File: config.mk
export PLATFORM = asap7
export DESIGN_NAME = divisor_select
export DESIGN_NICKNAME = d
export VERILOG_FILES = /design/src/rtl/divisor_select.sv
export SDC_FILE = /design/constraint.sdc
export NUM_CORES = 1
export LEC_CHECK = 0
export ABC_AREA = 0
export BUFFER_PORTS_ARGS = -buffer_cell BUFx2_ASAP7_75t_R
export CAP_MARGIN = 20
export CORE_MARGIN = 1.5
export CORE_UTILIZATION = 59
export CORNER = BC
export CTS_CLUSTER_SIZE = 28
export DETAILED_ROUTE_END_ITERATION = 6
export PLACE_DENSITY = 0.81
export SYNTH_ARGS = -nofsm -noshare
export SYNTH_HDL_FRONTEND = slang
export SYNTH_SLANG_ARGS = --single-unit
File: constraint.sdc
# times in ps, capacitances in fF
create_clock -name CLK -period 260 [get_ports CLK]
set_input_delay 0 -clock CLK [delete_from_list [all_inputs] [get_ports CLK]]
set_output_delay 0 -clock CLK [all_outputs]
set_load 1 [all_outputs]
File: src/rtl/divisor_select.sv
// divisor_select: synchronised, debounced UP/DN buttons stepping a
// saturating 4-bit divisor select, with optional auto-repeat on hold.
module divisor_select #(
    parameter int unsigned DEBOUNCE_CYCLES = 500000,
    parameter int unsigned REPEAT_CYCLES   = 0,
    parameter logic [3:0]  RESET_SEL       = 4'b1111
) (
    input  logic       CLK,
    input  logic       RST,
    input  logic       BTN_UP,
    input  logic       BTN_DN,
    output logic [3:0] SEL,
    output logic       CHANGED,
    output logic       LIMIT
);

    localparam logic [23:0] DB_LAST  = 24'(DEBOUNCE_CYCLES - 1);
    localparam logic [23:0] RPT_LAST = 24'(REPEAT_CYCLES - 1);
    localparam logic        RPT_EN   = (REPEAT_CYCLES != 0);

    // Bit 0 carries the UP button, bit 1 the DN button.
    logic [1:0]       s1_q, s1_d;
    logic [1:0]       s2_q, s2_d;
    logic [1:0]       db_q, db_d;
    logic [1:0]       db_prev_q, db_prev_d;
    logic [1:0][23:0] cnt_q, cnt_d;
    logic [23:0]      rpt_q, rpt_d;
    logic [3:0]       sel_q, sel_d;
    logic             changed_q, changed_d;
    logic             limit_q, limit_d;

    logic [1:0] rise;
    logic [1:0] req;
    logic       one_held;
    logic       db_edge;
    logic       rpt_fire;

    always_comb begin
        s1_d      = {BTN_DN, BTN_UP};
        s2_d      = s1_q;
        db_d      = db_q;
        cnt_d     = cnt_q;
        db_prev_d = db_q;
        for (int i = 0; i < 2; i++) begin
            if (s2_q[i] == db_q[i]) begin
                cnt_d[i] = '0;
            end else if (cnt_q[i] == DB_LAST) begin
                db_d[i]  = s2_q[i];
                cnt_d[i] = '0;
            end else begin
                cnt_d[i] = cnt_q[i] + 24'd1;
            end
        end
    end

    // Repeat only ticks while a single button stays held with no db edge.
    always_comb begin
        rise     = db_q & ~db_prev_q;
        db_edge  = |(db_q ^ db_prev_q);
        one_held = db_q[0] ^ db_q[1];
        rpt_d    = '0;
        rpt_fire = 1'b0;
        if (RPT_EN && one_held && !db_edge) begin
            if (rpt_q == RPT_LAST) begin
                rpt_fire = 1'b1;
            end else begin
                rpt_d = rpt_q + 24'd1;
            end
        end
        req = rise | (rpt_fire ? db_q : 2'b00);
    end

    always_comb begin
        sel_d     = sel_q;
        changed_d = 1'b0;
        limit_d   = 1'b0;
        case (req)
            2'b01: begin
                if (sel_q == 4'hF) begin
                    limit_d = 1'b1;
                end else begin
                    sel_d     = sel_q + 4'd1;
                    changed_d = 1'b1;
                end
            end
            2'b10: begin
                if (sel_q == 4'h0) begin
                    limit_d = 1'b1;
                end else begin
                    sel_d     = sel_q - 4'd1;
                    changed_d = 1'b1;
                end
            end
            default: begin
            end
        endcase
    end

    always_ff @(posedge CLK) begin
        if (RST) begin
            s1_q      <= '0;
            s2_q      <= '0;
            db_q      <= '0;
            db_prev_q <= '0;
            cnt_q     <= '0;
            rpt_q     <= '0;
            sel_q     <= RESET_SEL;
            changed_q <= 1'b0;
            limit_q   <= 1'b0;
        end else begin
            s1_q      <= s1_d;
            s2_q      <= s2_d;
            db_q      <= db_d;
            db_prev_q <= db_prev_d;
            cnt_q     <= cnt_d;
            rpt_q     <= rpt_d;
            sel_q     <= sel_d;
            changed_q <= changed_d;
            limit_q   <= limit_d;
        end
    end

    assign SEL     = sel_q;
    assign CHANGED = changed_q;
    assign LIMIT   = limit_q;

endmodule

# Word-level counts from Yosys, hierarchy flattened
# Index checks and enable logic that the tools add are counted.
[word_totals]
reg_bits = 62
wordCells = 43
input_bits = 4
out_inout_bits = 6
[op_classes]
add_sub_neg = 4
reduce_logical = 7
eq_ne = 9
n_bitwise = 4
n_mux = 9
[op_table]
columns = ["operator", "count"]
rows = [
  ["$add 24x1->24 const B", 2],
  ["$eq 24x19->1 const B", 2],
  ["$mux 4", 2],
  ["$pmux 4 s2", 1],
  ["$reduce_or 3->1", 2],
  ["$add 4x1->4 const B", 1],
  ["$eq 4x4->1 const B", 1],
  ["$logic_not 4->1", 1],
  ["$mux 1", 4],
  ["$ne 2x2->1 const B", 2],
  ["$pmux 1 s2", 2],
  ["$reduce_and 2->1", 2],
  ["$sub 4x1->4 const B", 1],
  ["$reduce_and 3->1", 1],
  ["$and 2x2->2", 1],
  ["$eq 1x1->1", 2],
  ["$eq 2x1->1 const B", 1],
  ["$eq 2x2->1 const B", 1],
  ["$not 1->1", 2],
  ["$not 2->2", 1],
  ["$reduce_bool 2->1", 1],
]

# Logic depth before layout (Yosys ltp)
# Gate-level depths: netlist of the first run.
[depth]
depth_word = 5
mapped_depth = 7
mapped_depth_nobuf = 6

# Worst setup path before layout of the first run
# OpenSTA, ideal clock, no wires.
[synth_timing]
path_kind = "flip-flop to flip-flop"
start = "register cnt_q[0] (netlist bit)"
end = "register cnt_q[17] (netlist bit)"
t_arrival_ps = 212.0
stages_incl_launch_ff = 7
t_required_ps = 245.0
n_path_buf = 1
setup_slack_ps = 33.0
period_less_slack_ps = 227.0
cell_sequence = "DFFHQNx1 > OR4x1 > OR4x1 > BUFx2 > OR4x1 > XOR2x2 > AND2x2"
[synth_via]
elab_chain_len = 2
word_cells_on_any_way = 3
cone_classes = "add/sub: 1; eq/ne: 1; reduce/logical: 1"
[synth_lines]
columns = ["item", "line_no", "rtl"]
rows = [
  ["from (decl)", "26", "logic [1:0][23:0] cnt_q, cnt_d;"],
  ["from (signal assigned)", "115", "cnt_q <= cnt_d;"],
  ["parallel branches: the longest is 2 deep, another holds $add 24x1->24", "--", ""],
]
# Several ways; the timed one is not identified.
# A chain may end at the register's enable or synchronous reset.

# Final worst setup path of the first run
[layout_timing]
start = "register cnt_q[1] (netlist bit)"
end = "register cnt_q[17] (netlist bit)"
# Same word-level chain as after synthesis.

==> results of run 1 <==
## tightest hold or removal path, stage by stage
cell and delay (ps):
BUFx2 10, BUFx2 12, BUFx2 15, INVx1 15
AND3x1 15
## worst min-delay path by stage
| stage | from | end | slack [ps] | depth (start not counted) |
|---|---|---|---|---|
| finish | RST | CHANGED | 8 | 5 |
| detailed placement | BTN_DN | s1_q[1] | 14 | 2 |
| global placement | BTN_DN | s1_q[1] | 14 | 2 |
| floorplan | BTN_UP | s1_q[0] | 2 | 1 |
| CTS | RST | CHANGED | 5 | 5 |
| global route | RST | CHANGED | 7 | 5 |
## per-layer routing
layer  part of all wire [%]  routed length [um]  vias up  global-route usage [%]
M2                       41                 241     1390                    12.8
M1                        -                   -     1059                       -
M3                       50                 297       88                    12.4
M7                        0                   0        -                       0
M4                      5.6                  33       23                    1.93
M5                      2.9                  17        2                    2.65
M6                        0                   0        0                       0
## power by group through the flow
stage	clock network, uW	logic, uW	registers (uW)
final	329	13.9	359
after global routing	343	14.5	359
after CTS	329	13.6	359
after floorplan	0	7.72	374
after detailed placement	0	9.98	374
after global placement	0	9.89	374
## area by class of cell
type	count	area [um^2]
inverter	22	0.962
multi-input combinational	196	19.7
clock inverter	2	0.175
sequential	62	18.1
fill	292	19.2
timing repair buffer	27	2.11
tap	58	1.69
clock buffer	14	1.91
## placed cells by master (no fill, tap or decap), types with 6 or more instances in the layout
master and n:
AND2x2 14, AND3x1 37, AO21x1 6, BUFx2 30
DFFHQNx1 62, INVx1 22, NAND2x1 27, NOR2x1 6
OA211x2 10, OAI21x1 16, OR2x2 14, OR3x1 21
OR4x1 12, XOR2x2 10
## registers in the layout, summed over array words and instances (netlist names)
register	count
db_prev_d	2
SEL	4
s1_q	2
LIMIT	1
s2_q	2
cnt_q	48
db_prev_q	2
CHANGED	1
## cell families after synthesis
kind of cell | after synthesis | share of synthesized area [%]
AO/OA/AOI/OAI | 36 | 10.3
XOR/XNOR | 12 | 4.87
AND/OR/NAND/NOR | 147 | 33.9
adder cells (fa/ha/maj) | 1 | 0.513
buffers and inverters | 33 | 4.98
flip-flops | 62 | 45.4
## cells in the mapped netlist, types with 4 or more instances
cell type / count / area [um^2]
DFFHQNx1: 62 / 18.1
AND3x1: 37 / 3.24
NAND2x1: 27 / 2.36
INVx1: 22 / 0.962
OR3x1: 21 / 1.84
OAI21x1: 16 / 1.87
AND2x2: 14 / 1.22
OR2x2: 14 / 1.22
OR4x1: 12 / 1.22
OA211x2: 10 / 1.17
XOR2x2: 10 / 1.60
BUFx2: 8 / 0.583
AO21x1: 6 / 0.525
NOR2x1: 6 / 0.525
OR5x1: 5 / 0.583
AND4x1: 4 / 0.408
AND5x1: 4 / 0.467
## stage by stage
step / utilization [%] / setup slack, ps
finish: 69.9 / 28.4
floorplan: - / 33.0
detailed placement: 65.3 / 30.2
global placement: 65.3 / 31.2
global route: 69.9 / 25.0
CTS: 69.9 / 31.6
==> flow_summary.toml, run 1 <==
[run_status]
outcome = "complete, no violations"

[setup_path]
path_buf_inv = 0
crit_path_start_kind = "flop"
crit_top_cell = "OR4x1"
regToRegStartpoint = "cnt_q[1]"
worst-setup-path-type = "reg2reg"
crit_required_ps = 297
critical_path.max_fanout = 11
crit_path_top_delay_cell = "DFFHQNx1"
worstRegToRegCells = 5
worstSetupPathDepth = 5
arrival_ps = 269
cp-endpoint = "cnt_q[17]"
critical_path.reg2reg.endpoint = "cnt_q[17]"
critical-path-max-stage-delay_ps = 51
critPathTopFamily = "simple AND/OR/NAND/NOR gates"
timing.critical_path.from = "cnt_q[1]"
critPathCaptureType = "flop"
reg2reg_slack_ps = 28
timing.critical_path.cells = "OR4x1 -> OR4x1 -> OR4x1 -> XOR2x2 -> AND2x2"

[grt]
grt.total_usage_pct = 6.09
grt_pass1_wl_mm = 1.00
overflow = 0
grt_start_max_net_pins = 24
grt_pass1_vias = 2452

[clock_tree]
clock_tree.buffer_depth = 2
cts-buffers-inserted = 9
cts_resized = 0
cts.root.buffer_cell = "BUFx2"
post-cts-setup-buffer-count = 0
cts_max_level = 3
cts_hold_buffers = 12
cts.clk_slew.worst_paths_ps = 26
clkSinkCount = 62
cts_tree = "built"
clkLatencyLatePin_ps = 46

[yosys]
syn_nets = 296
postSynthRegisterBits = 62
synth_cells = 291
synth.lib_cells_used.distinct = 26
synth_area_um2 = 39.8
synth_top_flop_cell = "DFFHQNx1"
synth.yosys.seq_area_share_pct = 45.4
yosys_warnings = 1
synth_area_per_cell_um2 = 0.137
synth_async_sr_flop_share_pct = 0

[floorplan]
floorplan.core_area_um2 = 63.8
num_rows = 29
io-pin-count = 10
fp.dieH_um = 11.2
die-width_um = 11.2
die_area_um2 = 126
initial_cell_density_of_the_core_pct = 62.3

[sta]
final_min_period_ps = 232
final_hold_viol_count = 0
hold-worst-slack_ps = 8.16
timing.slew.headroom_pct = 82.7
final.setup.tns_ps = 0
finClkSkew_ps = 4.15
setup_violations = 0
finalCritPeriodShare_pct = 89.1
rsz0062_at_grt = "no"
max_slew.worst_pin.slew_ps = 55.3
final_max_slew_viol_count = 0
clock.fmax_mhz = 4320

[power_and_ir_drop]
power.share.combinational_pct = 2.0
clock_power_share_pct = 46.9
switching_share_pct = 21.2
power.switching_uw = 149
part_of_the_total_power_dissipated_in_sequential_elements_pct = 51.1
p_int_uw = 554
worst_voltage_drop_across_the_vdd_grid_v = 0.00468
power.leakage_uw = 0.0282
design_power_total_uw = 702
total_power_divided_by_cell_area_mw_per_mm2 = 15700

[routing]
routed-via-count = 2562
ant_nets = 0
drt_first_pass_iters = 4
avgViaCountPerCell = 6.72
routed_wirelength_um = 591
drt_first_iter_violations = 48
drcViolationCount = 0
wire_per_inst_um = 1.55

[finish]
fin_cells = 381
areaGrowthSynthToFinish_pct = 12.2
insertedDiodeCount = 0
drive_gt1_share_pct = 29.1
finalInstanceArea_um2 = 44.7
finish.net_count = 323

[flow_run]
drv_cap = 0

[placed_design]
gp_routability_congestion = 0.522
place_inst = 353
dp_hpwl_um = 401
detailed_place.area_um2 = 41.7
number_of_i_o_port_buffers = 9

[worst_hold_path]
hold_path_class = "in2reg"
Note: power is estimated with default switching activity, not from simulation.
==> inputs of run 2 (changes only) <==
clock period = 294 ps   (was 260 ps; I/O delays follow)
==> run 2 against run 1 <==
Compared with the run above:
- combinational power is 19% lower
- sequential power down 12%
- cell count fell by 1.0%
- setup slack better by 28 ps
- critical path type unchanged
- critical endpoint is now cnt_q[19]
- largest cell class unchanged
- largest power group is now clock
==> flow_summary.toml, run 2 (same netlist as run 1, synthesis figures left out) <==
[flow_run]
drv_cap = 0

[routing]
ant_nets = 0
wire_per_inst_um = 1.49
avgViaCountPerCell = 6.67
wl_m2_um = 231
routed-via-count = 2515
drt_first_pass_iters = 3
drt_first_iter_violations = 66
routed_wirelength_um = 562
detailroute.wirelength.m4_um = 29
m3_wirelength_um = 287
drcViolationCount = 0

[finish]
post-route-util_pct = 70.0
finish.net_count = 319
top_register = "cnt_q"
areaGrowthSynthToFinish_pct = 12.3
fillerInstances = 299
layout.cells.most_common = "DFFHQNx1"
top_library_cells_by_usage_in_the_layout_fill_and_taps_aside = "DFFHQNx1, AND3x1, BUFx2"
drive_gt1_share_pct = 28.2
largest_register_ff_count = 48
insertedDiodeCount = 0

[sta]
clock.fmax_mhz = 4210
timing.slew.headroom_pct = 64.5
final.setup.tns_ps = 0
finalCritPeriodShare_pct = 80.7
finClkSkew_ps = 3.56
final_min_period_ps = 237
rsz0062_at_grt = "no"
setup_violations = 0
final_hold_viol_count = 0
final_max_slew_viol_count = 0
max_slew.worst_pin.slew_ps = 113

[grt]
grt_pass1_wl_um = 951
grt_pass1_vias = 2356
grt_start_max_net_pins = 24
overflow = 0
grt.total_usage_pct = 5.66

[power_and_ir_drop]
power.leakage_uw = 0.0280
worst_voltage_drop_across_the_vdd_grid_v = 0.00451
total_power_divided_by_cell_area_mw_per_mm2 = 14900

[worst_hold_path]
hold_path_class = "in2reg"

[floorplan]
num_rows = 29
io-pin-count = 10
die-width_um = 11.2
fp.dieH_um = 11.2
initial_cell_density_of_the_core_pct = 62.3
die_area_um2 = 126
floorplan.core_area_um2 = 63.8

[clock_tree]
clkLatencyLatePin_ps = 45
cts-buffers-inserted = 9
cts_max_level = 3
cts.root.buffer_cell = "BUFx2"
cts_tree = "built"
cts_resized = 0
clock_tree.buffer_depth = 2
clkSinkCount = 62
post-cts-setup-buffer-count = 0
cts.clk_slew.worst_paths_ps = 25

[placed_design]
gp_routability_congestion = 0.516
number_of_i_o_port_buffers = 9
dp_hpwl_um = 391

[run_status]
outcome = "complete, no violations"

[setup_path]
critical_path.max_fanout = 23
critPathCaptureType = "flop"
worst-setup-path-type = "reg2reg"
crit_required_ps = 338
arrival_ps = 281
crit_path_start_kind = "flop"
-- run 2: final cells by class --
cell class                 count  area, um^2  share of cell area [%]
sequential                    62        18.1                    40.5
timing repair buffer          23        1.71                    3.82
clock inverter                 1      0.0729                   0.163
tap                           58        1.69                    3.79
multi-input combinational    196        19.7                    44.2
clock buffer                  15        2.43                    5.45
inverter                      22       0.962                    2.15
-- run 2: repair_timing --
item                       in CTS  in global routing
hold endpoints to repair       13                  0
setup endpoints to repair       0                  0
hold buffers                   12                  0
-- run 2: power breakdown --
group	leakage [uW]	switching, uW	total, uW	internal, uW
clock network	0.00221	122	338	216
registers	0.0100	1.13	317	316
logic	0.0157	5.56	11.3	5.76
total	0.0280	129	667	538
-- run 2: critical path: stages (launching register included) --
cell and delay, ps:
DFFHQNx1 53, OR5x1 42, INVx1 12, AND5x1 37
NOR3x1 54, AND2x2 34
-- run 2: layer usage --
layer / up-vias / GRT usage [%] / part of all wire, %
M4: 19 / 1.60 / 5.2
M1: 1051 / - / -
M7: - / 0 / 0
M3: 81 / 11.7 / 51
M6: 0 / 0 / 0
M2: 1364 / 12.0 / 41
M5: 0 / 2.19 / 2.5
-- run 2: worst paths after layout --
check,slack [ps],start,cells after the start,endpoint
worst max-delay path,57,cnt_q[0],5,cnt_q[19]
worst min register to register,32,s1_q[1],1,s2_q[1]
worst min-delay path,8,RST,5,CHANGED
worst max register to register,57,cnt_q[0],5,cnt_q[19]
-- run 2: per-stage QoR --
stage                     cells  power [uW]  setup WS, ps  area [um^2]  hold slack, ps
after detailed placement    349         339          55.6         41.3            14.0
after global placement      349         338          58.6         41.3            13.8
after floorplan             291         337          67.0         39.8            2.15
after CTS                   377         668          59.1         44.7            6.34
after global routing        377         680          51.4         44.7            8.32
final                       377         667          56.7         44.7            8.41
==> inputs of run 3 (changes only) <==
ABC_AREA = 1   (was 0)
clock period = 230 ps   (was 294 ps; I/O delays follow)
==> run 3 against run 2 <==
Compared with the run above:
- hold slack got worse by 1.4 ps
- largest cell class unchanged
- largest power group is now sequential cells
- setup slack got worse by 25 ps
- final area increased by 38%
- critical endpoint is now SEL[1]
==> flow_summary.toml, run 3 <==
[power_and_ir_drop]
switching_share_pct = 22.7
worst_voltage_drop_across_the_vdd_grid_v = 0.00534
p_int_uw = 581
power.share.combinational_pct = 2.4
power.leakage_uw = 0.0372
part_of_the_total_power_dissipated_in_sequential_elements_pct = 54.0
power.switching_uw = 171
total_power_divided_by_cell_area_mw_per_mm2 = 12200
clock_power_share_pct = 43.6

[setup_path]
critPathCaptureType = "flop"
critical_path.max_fanout = 6
arrival_ps = 235
worst-setup-path-type = "reg2reg"
path_buf_inv = 2
crit_path_top_delay_cell = "DFFHQNx1"
regToRegStartpoint = "db_prev_d[0]"
reg2reg_slack_ps = 32
critPathTopFamily = "simple AND/OR/NAND/NOR gates"
timing.critical_path.cells = "INVx1 -> NAND2x1 -> NAND2x2 -> INVx1 -> FAx1 -> OR4x1 -> NAND2x1"
crit_path_start_kind = "flop"
timing.critical_path.from = "db_prev_d[0]"
critical-path-max-stage-delay_ps = 51
crit_required_ps = 267

[clock_tree]
clkSinkCount = 62
cts-buffers-inserted = 9
clkLatencyLatePin_ps = 46
cts.root.buffer_cell = "BUFx2"
post-cts-setup-buffer-count = 0
cts.clk_slew.worst_paths_ps = 25
clock_tree.buffer_depth = 2
cts_tree = "built"
cts_max_level = 3

[sta]
final_hold_viol_count = 0
final.setup.tns_ps = 0
finClkSkew_ps = 3.57
final_max_slew_viol_count = 0
rsz0062_at_grt = "no"
clock.fmax_mhz = 5040
finalCritPeriodShare_pct = 86.2
final_min_period_ps = 198
setup_violations = 0
max_slew.worst_pin.slew_ps = 55.3
timing.slew.headroom_pct = 82.7

[yosys]
post-synth-top-count-cell = "NOR2x1"
synth_area_leader_cell = "DFFHQNx1"
synth_area_um2 = 56.9
postSynthRegisterBits = 62
synth.area.top_cells = "DFFHQNx1, NOR2x1, NAND2x1"
synth.top_cell.area_share_pct = 31.8
synth.lib_cells_used.distinct = 30
post_synth_most_frequent_cells = "NOR2x1, NAND2x1, INVx1"
synth_cells = 476
synth.yosys.seq_area_share_pct = 31.8
yosys_warnings = 1
syn_nets = 481
synth_top_flop_cell = "DFFHQNx1"
synth_area_per_cell_um2 = 0.120
synth_async_sr_flop_share_pct = 0

[routing]
routed_wirelength_um = 846
wire_per_inst_um = 1.47
drt_first_pass_iters = 2
ant_nets = 0
routed-via-count = 3531
drt_first_iter_violations = 39
avgViaCountPerCell = 6.13
drcViolationCount = 0

[floorplan]
die-width_um = 12.8
floorplan.core_area_um2 = 92.4
initial_cell_density_of_the_core_pct = 61.6
io-pin-count = 10
fp.dieH_um = 12.8
die_area_um2 = 164
num_rows = 35

[finish]
largest_register_ff_count = 48
insertedDiodeCount = 0
post-route-util_pct = 66.9
drive_gt1_share_pct = 21.5
finish.net_count = 506
top_library_cells_by_usage_in_the_layout_fill_and_taps_aside = "NOR2x1, NAND2x1, INVx1"
areaGrowthSynthToFinish_pct = 8.48
top_register = "cnt_q"
layout.cells.most_common = "NOR2x1"

[run_status]
outcome = "complete, no violations"

[placed_design]
dp_hpwl_um = 654
gp_routability_congestion = 0.553
number_of_i_o_port_buffers = 9

[grt]
grt_pass1_wl_mm = 1.46
grt_start_max_net_pins = 14
grt_pass1_vias = 3411
grt.total_usage_pct = 6.65
overflow = 0

[worst_hold_path]
hold_path_class = "in2reg"
hold_path.startpoint = "RST"

[flow_run]
drv_cap = 0
[run 3: cell count changes after synthesis, sizes merged, moves of 13 or more]
cell,before,now
AND2,15,28
AOI21,3,20
INV,22,66
NAND2,27,90
NAND3,0,15
NOR2,6,91
OR3,22,2
[run 3: final timing paths]
kind	endpoint	cells after the start
max	SEL[1]	7
min reg2reg	s2_q[0]	1
min	db_prev_q[1]	5
max reg2reg	SEL[1]	7
[run 3: cells by family after synthesis]
logic type / synth area share, %
compound gates: 10.3
buf+inv: 7.14
simple gates: 47.1
fa+ha+maj: 0.359
xor+xnor: 3.38
flops: 31.8
[run 3: worst register-to-register path: cells and delay by family, from the launching register on]
family / cells / stage delay [ps]
adders and majority gates: 1 / 36
buffers and inverters: 2 / 28
DFF: 1 / 51
and+or+nand+nor: 4 / 75
[run 3: layout make-up]
| cell class | count | area [um^2] |
|---|---|---|
| clock buffer | 13 | 1.56 |
| timing repair buffer | 27 | 2.11 |
| clock inverter | 3 | 0.248 |
| multi-input combinational | 335 | 34.8 |
| fill | 482 | 30.6 |
| tap | 70 | 2.04 |
| sequential | 62 | 18.1 |
| inverter | 66 | 2.93 |
[run 3: what timing repair did]
item                                   4_1_cts  5_1_grt
endpoints found under the hold margin       13        0
hold buffers                                12        0
resized for setup                            0        0
[run 3: power by group through the flow]
| stage | clock, uW | sequential (uW) | combinational [uW] |
|---|---|---|---|
| 6_report | 327 | 406 | 18.0 |
| 3_3_place_gp | 0 | 422 | 13.6 |
| 4_1_cts | 331 | 406 | 17.9 |
| 3_5_place_dp | 0 | 422 | 13.8 |
| 2_1_floorplan | 0 | 422 | 11.9 |
| 5_1_grt | 344 | 406 | 18.7 |
[run 3: metrics by stage]
stage	setup WS, ps	hold slack [ps]	cell area (um^2)	cells	total power, uW
floorplan	39.5	2.15	56.9	476	434
global placement	35.3	14.1	59.1	548	436
detailed placement	31.8	14.0	59.1	548	436
CTS	32.3	4.80	61.8	576	755
global route	23.7	3.70	61.8	576	769
finish	31.7	7.02	61.8	576	751
[run 3: per-layer routing]
layer  track usage (%)  routed length (um)  vias up
M1                   -                   -     1515
M2                14.8                 353     1891
M3                13.8                 429      111
M4                1.96                  52       14
M5                1.57                  10        0
M6                   0                   0        0
M7                   0                   0        -
